[src/rtl/spi_write_decoder_if.sv]
// Bus bundle between spi_write_decoder and its neighbours: SPI byte stream in,
// status byte out, and the valid/ready register write port.
interface spi_write_decoder_if #(
    parameter int DATA_W = 16
);
    logic [7:0]        rx_byte;
    logic              rx_valid;
    logic [7:0]        status_byte;
    logic              frame_active;
    logic              wr_valid;
    logic              wr_ready;
    logic [6:0]        wr_addr;
    logic [DATA_W-1:0] wr_data;

    modport slave (
        input  rx_byte, rx_valid, wr_ready,
        output status_byte, frame_active, wr_valid, wr_addr, wr_data
    );

    modport master (
        output rx_byte, rx_valid, wr_ready,
        input  status_byte, frame_active, wr_valid, wr_addr, wr_data
    );
endinterface

[src/rtl/spi_write_decoder.sv]
// Decodes framed SPI register-write commands {op,addr} + N data words into a
// valid/ready write port, and publishes a per-frame status byte for the slave.
//
// state | meaning
// IDLE  | waiting for a frame start (CS falling edge, armed)
// CMD   | expecting the command byte
// DATA  | shifting in data words, issuing writes
// DROP  | rejected command, ignore bytes until CS rises
module spi_write_decoder #(
    parameter int DATA_BYTES = 2,
    parameter bit AUTO_INC   = 1'b1
) (
    input  logic              clk,
    input  logic              reset,
    input  logic              cs,
    spi_write_decoder_if.slave bus
);
    localparam int DATA_W = 8 * DATA_BYTES;
    localparam int CNT_W  = (DATA_BYTES > 1) ? $clog2(DATA_BYTES) : 1;
    localparam logic [CNT_W-1:0] LAST_BYTE = CNT_W'(DATA_BYTES - 1);

    typedef enum logic [1:0] {IDLE, CMD, DATA, DROP} state_t;

    state_t state_q, state_d;

    logic              cs_m, cs_s, cs_prev;
    logic [1:0]        sync_ok;
    logic              armed;
    logic              frame_start, frame_end, byte_in;

    logic [CNT_W-1:0]  byte_cnt;
    logic [6:0]        addr;
    logic [DATA_W-1:0] word;
    logic [DATA_W+7:0] word_wide;
    logic [DATA_W-1:0] word_next;
    logic              overrun, short_f, bad_cmd;
    logic [3:0]        frame_cnt;

    logic              clr_flags, set_bad, set_short, frame_done;
    logic              cmd_take, data_take, word_done, can_load, accept;

    always_ff @(posedge clk or negedge reset) begin
        if (!reset) begin
            cs_m    <= 1'b1;
            cs_s    <= 1'b1;
            cs_prev <= 1'b1;
            sync_ok <= 2'b00;
            armed   <= 1'b0;
        end else begin
            cs_m    <= cs;
            cs_s    <= cs_m;
            cs_prev <= cs_s;
            sync_ok <= {sync_ok[0], 1'b1};
            // cs_s holds its reset value for two cycles; only arm once it reflects the real pin
            if (cs_s && sync_ok[1])
                armed <= 1'b1;
        end
    end

    assign frame_start = armed & ~cs_s & cs_prev;
    assign frame_end   = cs_s & ~cs_prev;
    assign byte_in     = bus.rx_valid & ~cs_s;

    always_ff @(posedge clk or negedge reset) begin
        if (!reset)
            state_q <= IDLE;
        else
            state_q <= state_d;
    end

    always_comb begin
        state_d    = state_q;
        clr_flags  = 1'b0;
        set_bad    = 1'b0;
        set_short  = 1'b0;
        frame_done = 1'b0;
        cmd_take   = 1'b0;
        data_take  = 1'b0;
        case (state_q)
            IDLE: begin
                if (frame_start) begin
                    state_d   = CMD;
                    clr_flags = 1'b1;
                end
            end
            CMD: begin
                if (frame_end) begin
                    state_d    = IDLE;
                    frame_done = 1'b1;
                end else if (byte_in) begin
                    if (bus.rx_byte[7]) begin
                        state_d = DROP;
                        set_bad = 1'b1;
                    end else begin
                        state_d  = DATA;
                        cmd_take = 1'b1;
                    end
                end
            end
            DATA: begin
                if (frame_end) begin
                    state_d    = IDLE;
                    frame_done = 1'b1;
                    set_short  = (byte_cnt != '0);
                end else if (byte_in) begin
                    data_take = 1'b1;
                end
            end
            DROP: begin
                if (frame_end) begin
                    state_d    = IDLE;
                    frame_done = 1'b1;
                end
            end
            default: state_d = IDLE;
        endcase
    end

    assign word_wide = {word, bus.rx_byte};
    assign word_next = word_wide[DATA_W-1:0];
    assign word_done = data_take & (byte_cnt == LAST_BYTE);
    assign can_load  = ~bus.wr_valid | bus.wr_ready;
    assign accept    = bus.wr_valid & bus.wr_ready;

    always_ff @(posedge clk or negedge reset) begin
        if (!reset) begin
            byte_cnt        <= '0;
            addr            <= '0;
            word            <= '0;
            overrun         <= 1'b0;
            short_f         <= 1'b0;
            bad_cmd         <= 1'b0;
            frame_cnt       <= '0;
            bus.wr_valid    <= 1'b0;
            bus.wr_addr     <= '0;
            bus.wr_data     <= '0;
            bus.status_byte <= '0;
        end else begin
            if (clr_flags)
                byte_cnt <= '0;
            if (cmd_take)
                addr <= bus.rx_byte[6:0];
            if (data_take) begin
                word <= word_next;
                if (word_done) begin
                    byte_cnt <= '0;
                    addr     <= addr + {6'd0, AUTO_INC};
                end else begin
                    byte_cnt <= byte_cnt + CNT_W'(1);
                end
            end

            if (word_done && can_load) begin
                bus.wr_valid <= 1'b1;
                bus.wr_addr  <= addr;
                bus.wr_data  <= word_next;
            end else if (accept) begin
                bus.wr_valid <= 1'b0;
            end

            // set terms come last so a same-cycle set beats the frame-start clear
            overrun   <= (overrun & ~clr_flags) | (word_done & ~can_load);
            short_f   <= (short_f & ~clr_flags) | set_short;
            bad_cmd   <= (bad_cmd & ~clr_flags) | set_bad;
            frame_cnt <= frame_cnt + {3'd0, frame_done};

            bus.status_byte <= {bus.wr_valid, overrun, short_f, bad_cmd, frame_cnt};
        end
    end

    assign bus.frame_active = (state_q != IDLE);

endmodule
[src/flat_wrapper.sv]
// flat-port wrapper written by rule: the top's interface ports become plain ports
module spi_write_decoder_flat 
#(
    parameter int DATA_BYTES = 2,
    parameter bit AUTO_INC   = 1'b1
)
  (clk, reset, cs, bus_rx_byte, bus_rx_valid, bus_wr_ready, bus_status_byte, bus_frame_active, bus_wr_valid, bus_wr_addr, bus_wr_data);
  spi_write_decoder_if bus_i ();
  input  logic clk;
  input  logic reset;
  input  logic cs;
  input wire logic [$bits(bus_i.rx_byte)-1:0] bus_rx_byte;
  input wire logic [$bits(bus_i.rx_valid)-1:0] bus_rx_valid;
  input wire logic [$bits(bus_i.wr_ready)-1:0] bus_wr_ready;
  output wire logic [$bits(bus_i.status_byte)-1:0] bus_status_byte;
  output wire logic [$bits(bus_i.frame_active)-1:0] bus_frame_active;
  output wire logic [$bits(bus_i.wr_valid)-1:0] bus_wr_valid;
  output wire logic [$bits(bus_i.wr_addr)-1:0] bus_wr_addr;
  output wire logic [$bits(bus_i.wr_data)-1:0] bus_wr_data;
  assign bus_i.rx_byte = bus_rx_byte;
  assign bus_i.rx_valid = bus_rx_valid;
  assign bus_i.wr_ready = bus_wr_ready;
  assign bus_status_byte = bus_i.status_byte;
  assign bus_frame_active = bus_i.frame_active;
  assign bus_wr_valid = bus_i.wr_valid;
  assign bus_wr_addr = bus_i.wr_addr;
  assign bus_wr_data = bus_i.wr_data;
  spi_write_decoder #(.DATA_BYTES(DATA_BYTES), .AUTO_INC(AUTO_INC)) u_core (.clk(clk), .reset(reset), .cs(cs), .bus(bus_i));
endmodule
[config.mk]
export PLATFORM = ihp-sg13g2
export DESIGN_NAME = spi_write_decoder_flat
export DESIGN_NICKNAME = d
export VERILOG_FILES = /design/src/rtl/spi_write_decoder_if.sv /design/src/rtl/spi_write_decoder.sv /design/src/flat_wrapper.sv
export SDC_FILE = /design/constraint.sdc
export NUM_CORES = 1
export LEC_CHECK = 0
export BUFFER_PORTS_ARGS = -buffer_cell sg13g2_buf_2
export CAP_MARGIN = 30
export CORE_AREA = 18 18 142 145
export CTS_BUF_LIST = sg13g2_buf_4
export CTS_CLUSTER_SIZE = 6
export DETAILED_ROUTE_END_ITERATION = 8
export DIE_AREA = 0 0 160 163
export PLACE_DENSITY = 0.47
export SYNTH_ARGS = -nofsm -noshare
export SYNTH_HDL_FRONTEND = slang
export SYNTH_SLANG_ARGS = --single-unit
[constraint.sdc]
create_clock -name clk -period 1.8 [get_ports clk]
set_clock_uncertainty 0.1 [all_clocks]
set_input_delay 0.18 -clock clk [delete_from_list [all_inputs] [get_ports clk]]
set_output_delay 0.18 -clock clk [all_outputs]
set_load 0.05 [all_outputs]
==> results of run 1 <==
## placed cells by master, fill, tap and decap left out, types with 3 or more instances in the layout
| master | Yosys | routed |
|---|---|---|
| dfrbpq_1 | 63 | 63 |
| buf_2 | 0 | 46 |
| mux2_1 | 36 | 36 |
| buf_4 | 0 | 17 |
| inv_1 | 14 | 15 |
| buf_1 | 1 | 15 |
| nand2_1 | 10 | 10 |
| dlygate4sd3_1 | 0 | 9 |
| nor2_1 | 8 | 8 |
| o21ai_1 | 7 | 7 |
| nand3_1 | 5 | 5 |
| a22oi_1 | 5 | 5 |
| xnor2_1 | 3 | 3 |
| nand4_1 | 3 | 3 |
| or2_1 | 3 | 3 |
## registers in the layout, indices dropped and copies added, names as in the netlist
| register | cells |
|---|---|
| u_core.addr | 7 |
| u_core.armed | 1 |
| u_core.bad_cmd | 1 |
| u_core.bus.status_byte | 8 |
| u_core.bus.wr_addr | 7 |
| u_core.bus.wr_data | 16 |
| u_core.bus.wr_valid | 1 |
| u_core.byte_cnt | 1 |
| u_core.cs_m | 1 |
| u_core.cs_prev | 1 |
| u_core.cs_s | 1 |
| u_core.frame_cnt | 4 |
| u_core.overrun | 1 |
| u_core.short_f | 1 |
| u_core.state_q | 2 |
| u_core.sync_ok | 2 |
| u_core.word | 8 |
## routing by layer
metal | wire [microns] | share of wire [%]
Metal2 | 3890 | 52
Metal3 | 3550 | 48
Metal4 | 4 | 0.054
Metal5 | 0 | 0
## logic make-up after synthesis
logic type	after synthesis	share of synthesized area, %
DFF	63	69.1
and+or+nand+nor	39	7.64
muxes	36	14.6
AOI/OAI and AO/OA	18	4.26
buffers and inverters	17	2.92
xor gates and xnor gates	4	1.30
other	1	0.162
## synth_stat cells
cell type   n
dfrbpq_1   63
nor2_2      2
inv_1      14
nand3_1     5
xor2_1      1
nand3b_1    2
a22oi_1     5
tiehi       1
nand4_1     3
or2_1       3
o21ai_1     7
nand2b_1    1
nand2_1    10
xnor2_1     3
nor3_1      1
a21o_1      2
nor4_1      1
a21oi_1     2
buf_1       1
mux2_1     36
buf_8       2
or2_2       1
nor2_1      8
a221oi_1    2
nor2b_1     2
## power by group
part	switching, W	total [W]	internal (W)
registers	0.000165	0.00263	0.00247
logic	0.000479	0.000775	0.000297
clock network	0.000318	0.000662	0.000344
total	0.000962	0.00407	0.00311
## final cells by class
| cell class | instances | area (sq um) |
|---|---|---|
| fill | 994 | 10100 |
| sequential | 63 | 3090 |
| multi-input combinational | 97 | 1240 |
| timing repair buffer | 70 | 673 |
| clock buffer | 17 | 247 |
| inverter | 14 | 76.2 |
| tie | 1 | 7.26 |
| clock inverter | 1 | 5.44 |
## worst register-to-register path, stage delays in order, from the launching register on
cell,delay [ns]
dfrbpq_1,0.23
nand3b_1,0.21
or2_2,0.21
nor2_2,0.14
buf_1,0.26
mux2_1,0.21
## worst max-delay path by stage
stage                     slack, ns                           endpoint                          start  cells past startpoint
after floorplan                0.60  u_core.bus.wr_addr[0]$_DFFE_PN0P_  u_core.state_q[0]$_DFFE_PN0P_                      5
after global placement         0.37  u_core.bus.wr_data[4]$_DFFE_PN0P_  u_core.state_q[1]$_DFFE_PN0P_                      5
after detailed placement       0.32  u_core.bus.wr_data[6]$_DFFE_PN0P_  u_core.state_q[0]$_DFFE_PN0P_                      5
after CTS                      0.31  u_core.bus.wr_data[5]$_DFFE_PN0P_  u_core.state_q[0]$_DFFE_PN0P_                      5
after global routing           0.21  u_core.bus.wr_data[1]$_DFFE_PN0P_  u_core.state_q[1]$_DFFE_PN0P_                      5
final                          0.30  u_core.bus.wr_data[1]$_DFFE_PN0P_                   bus_rx_valid                      7
## per-stage QoR
step / power, W / utilization [%] / cell area, sq um / worst slack (ns) / hold slack [ns]
2_1_floorplan: 0.00317 / - / 4470 / 0.604 / 0.0836
3_3_place_gp: 0.00343 / 32.1 / 4940 / 0.373 / 0.0845
3_5_place_dp: 0.00344 / 32.1 / 4940 / 0.324 / 0.0856
4_1_cts: 0.00410 / 33.8 / 5210 / 0.311 / 0.000352
5_1_grt: 0.00425 / 34.7 / 5340 / 0.214 / 0.00780
6_report: 0.00407 / 34.7 / 5340 / 0.304 / 0.0308
==> out/metrics.yaml, run 1 <==
die_w_microns: 160
clkLatencyLatePin_ns: 0.28
taps: 0
rsz0062_at_grt: "no"
ff2ff_path_depth: 5
port_buffers: 45
fin_crit_ns: 1.50
die_y_microns: 163
fin_cells: 263
worstReg2RegStart: "u_core.state_q[1]$_DFFE_PN0P_"
synth_seq_cells: 63
grt_max_degree: 17
cp_top_family: "buffers and inverters"
hold-path-endpoint: "u_core.word[1]$_DFFE_PN0P_"
wire_per_inst_microns: 28.3
synth_warnings: 1
mappedNetlistArea_sq_um: 4470
antenna_found_initial: 0
cts.sinks: 63
hold_violations: 0
ant_nets: 0
place_congestion: 0.495
rrSetupSlack_ns: 0.32
cp.arrival_ns: 1.56
drv_cap: 0
grtUsageTotal_pct: 4.26
grt_pass1_wl_mm: 11.8
tritoncts: "done"
tightest_slew_ns: 0.314
use_metal4_pct: 0
routed_via_density: 5.76
cp_slowest_cell: "dlygate4sd3_1"
ir_worst_vdd_uv: 6070
worstPathMaxFanout: 8
rows: 33
min_path_cells: 2
cts_setup_buffers: 0
via_count: 1516
hp-class: "input port to flip-flop"
period_share_pct: 83.1
status: "complete, but fails checks"
drive_gt1_share_pct: 25.1
syn_inst: 178
max_stage_delay_ns: 0.35
synth_cell_types: 25
routed_wirelength_mm: 7.44
dr.pass1.iters: 4
synth_area_leaders: "dfrbpq_1 69%, mux2_1 15%, inv_1 1.7%"
use_metal3_pct: 6.99
grt_pass1_vias: 1733
cts-resized-gates: 0
clk_pin_slew_ns: 0.04
drt-initial-drc-count: 68
rr_endpoint: "u_core.bus.wr_data[1]$_DFFE_PN0P_"
yosysSeqAreaShare_pct: 69.1
numCtsBuffers: 17
die_area_sq_um: 26100
relSlewSlack_pct: 87.5
grt-busiest-layer: "Metal2"
finalMaxSlewViolations: 0
worst_hold_startpoint: "bus_rx_byte[1]"
core_area_sq_um: 15400
total_leakage_power_nw: 653
setup_violations: 0
cts_max_path_buffers: 2
yosys.area.top_type_share_pct: 69.1
ctsHoldBuffers: 1
crit_buf_inv: 3
required_ns: 1.86
fmax_mhz: 668
grtUsagemetal2_pct: 10.5
hpwl_mm: 5.54
timing_worst_setup_path_type: "input port to flip-flop"
htreeDepth: 4
drc: 0
drv_fanout: 1
crit_chain: "dlygate4sd3_1 > buf_2 > nand2_1 > or2_2 > nor2_2 > buf_1 > mux2_1"
violations: "max-fanout violations"
num_io_pins: 46
start_util_pct: 29.0
dp.cells: 236
syn_nets: 191
setup.worst_path.end_class: "flip-flop"
crit_path_start_kind: "input port"
overflow: 0
cts_root_buffer: "buf_4"
antenna_cells: 0
layout.nets: 277
synth_area_leader_cell: "dfrbpq_1"
avgSynthCellArea_sq_um: 25.1
power.density_nw_per_um2: 763
fin_tns_setup_ns: 0
area_growth_pct: 19.5
(Power assumes the default switching activity.)
==> inputs of run 2 (changes only) <==
clock period = 1.5 ns   (was 1.8 ns; I/O delays follow)
==> run 2 against run 1 <==
The run still ends with max-fanout violations unresolved. Non-clock buffer count up 5. Setup slack worse by 0.16 ns. Register-to-register slack worse by 0.15 ns. Combinational power up 20%. Critical path depth up 1.
==> out/metrics.yaml, run 2 (same netlist as run 1, synthesis figures left out) <==
status: "complete, but fails checks"
violations: "max-fanout violations"
die_y_microns: 163
grt_pass1_vias: 1719
antenna_found_initial: 0
place_congestion: 0.500
drt-initial-drc-count: 53
dr.pass1.iters: 4
routed_via_density: 5.61
via_count: 1504
top_register: "u_core.bus.wr_data"
largest_reg_flops: 16
drv_fanout: 1
total_leakage_power_nw: 652
grt_max_degree: 17
routed_wirelength_mm: 7.22
rsz0062_at_grt: "no"
wire_per_inst_microns: 27.0
setup_violations: 0
cp_slowest_cell: "nor4_1"
cts_max_path_buffers: 2
num_io_pins: 46
placed_area_sq_um: 4980
finalMaxSlewViolations: 0
drc: 0
cpMostUsedCell: "buf_1"
die_w_microns: 160
die_area_sq_um: 26100
rrSetupSlack_ns: 0.17
fin_cells: 268
core_area_sq_um: 15400
whs_ns: 0.0232
fin_crit_ns: 1.36
antenna_cells: 0
start_util_pct: 29.0
crit_path_start_kind: "input port"
grt_pass1_wl_mm: 11.2
drv_cap: 0
numCtsBuffers: 17
cts_setup_buffers: 0
rows: 33
drive_gt1_share_pct: 25.7
mostFrequentLayoutCells: "63 x dfrbpq_1, 48 x buf_2, 36 x mux2_1"
setup.worst_path.end_class: "flip-flop"
fin_tns_setup_ns: 0
timing_worst_setup_path_type: "input port to flip-flop"
final_common_cell: "dfrbpq_1"
fmax_mhz: 736
required_ns: 1.55
htreeDepth: 4
power.density_nw_per_um2: 903
hpwl_mm: 5.41
overflow: 0
max_stage_delay_ns: 0.35
crit_chain: "dlygate4sd3_1 > buf_2 > nand2_1 > buf_1 > nor4_1 > buf_1 > a22oi_1 > o21ai_1"
largestRegisters: "u_core.bus.wr_data: 16 flops, u_core.bus.status_byte: 8 flops, u_core.word: 8 flops"
dp.cells: 240
ant_nets: 0
tightest_slew_ns: 0.378
hold_violations: 0
port_buffers: 45
cts.sinks: 63
area_growth_pct: 20.8
tritoncts: "done"
grtUsageTotal_pct: 4.07
period_share_pct: 90.6
clk_pin_slew_ns: 0.04
hp-class: "input port to flip-flop"
taps: 0
relSlewSlack_pct: 84.9
clkLatencyLatePin_ns: 0.28
finalInstanceArea_sq_um: 5390
ir_worst_vdd_uv: 15500
cts_root_buffer: "buf_4"
worstPathMaxFanout: 4
layout.nets: 282
cp.arrival_ns: 1.41
-- run 2: path summary, 6_finish.rpt --
path	startpoint	endpoint	cells after the start
max	bus_rx_valid	u_core.addr[5]$_DFF_PN0_	8
min	bus_wr_ready	u_core.bus.wr_valid$_DFFE_PN0P_	3
min reg2reg	u_core.cs_m$_DFF_PN1_	u_core.cs_s$_DFF_PN1_	0
max reg2reg	u_core.cs_s$_DFF_PN1_	u_core.addr[5]$_DFF_PN0_	6
max in group asynchronous	reset	u_core.bus.wr_data[7]$_DFFE_PN0P_	3
min in group asynchronous	reset	u_core.addr[1]$_DFF_PN0_	1
-- run 2: timing repair --
action                    in CTS  in global routing
hold endpoints to repair      22                  0
resized for setup              0                  0
hold buffers                  10                  0
-- run 2: layout make-up --
type	count	area, sq um
fill	984	9990
timing repair buffer	75	729
clock buffer	17	247
inverter	14	76.2
clock inverter	1	5.44
tie	1	7.26
sequential	63	3090
multi-input combinational	97	1240
-- run 2: power by group --
| part | switching, W | total (W) | internal, W |
|---|---|---|---|
| clock | 0.000366 | 0.000779 | 0.000412 |
| combinational | 0.000571 | 0.000931 | 0.000360 |
| sequential | 0.000198 | 0.00316 | 0.00296 |
-- run 2: layer usage --
metal / global-route usage, % / wire, microns
Metal4: 0 / 12
Metal5: 0 / 0
Metal3: 7.15 / 3470
Metal2: 9.40 / 3740
-- run 2: through the flow --
step,total power [W],setup WS [ns],utilization [%]
detailed placement,0.00413,0.183,32.4
floorplan,0.00380,0.304,-
global route,0.00509,0.0277,35.1
finish,0.00487,0.141,35.1
global placement,0.00413,0.223,32.4
CTS,0.00493,0.141,35.1
-- run 2: worst max-delay path: cells and delay by family --
| kind | cells | cell delay [ns] |
|---|---|---|
| and+or+nand+nor | 2 | 0.43 |
| buffers and inverters | 4 | 0.70 |
| AOI/OAI and AO/OA | 2 | 0.11 |
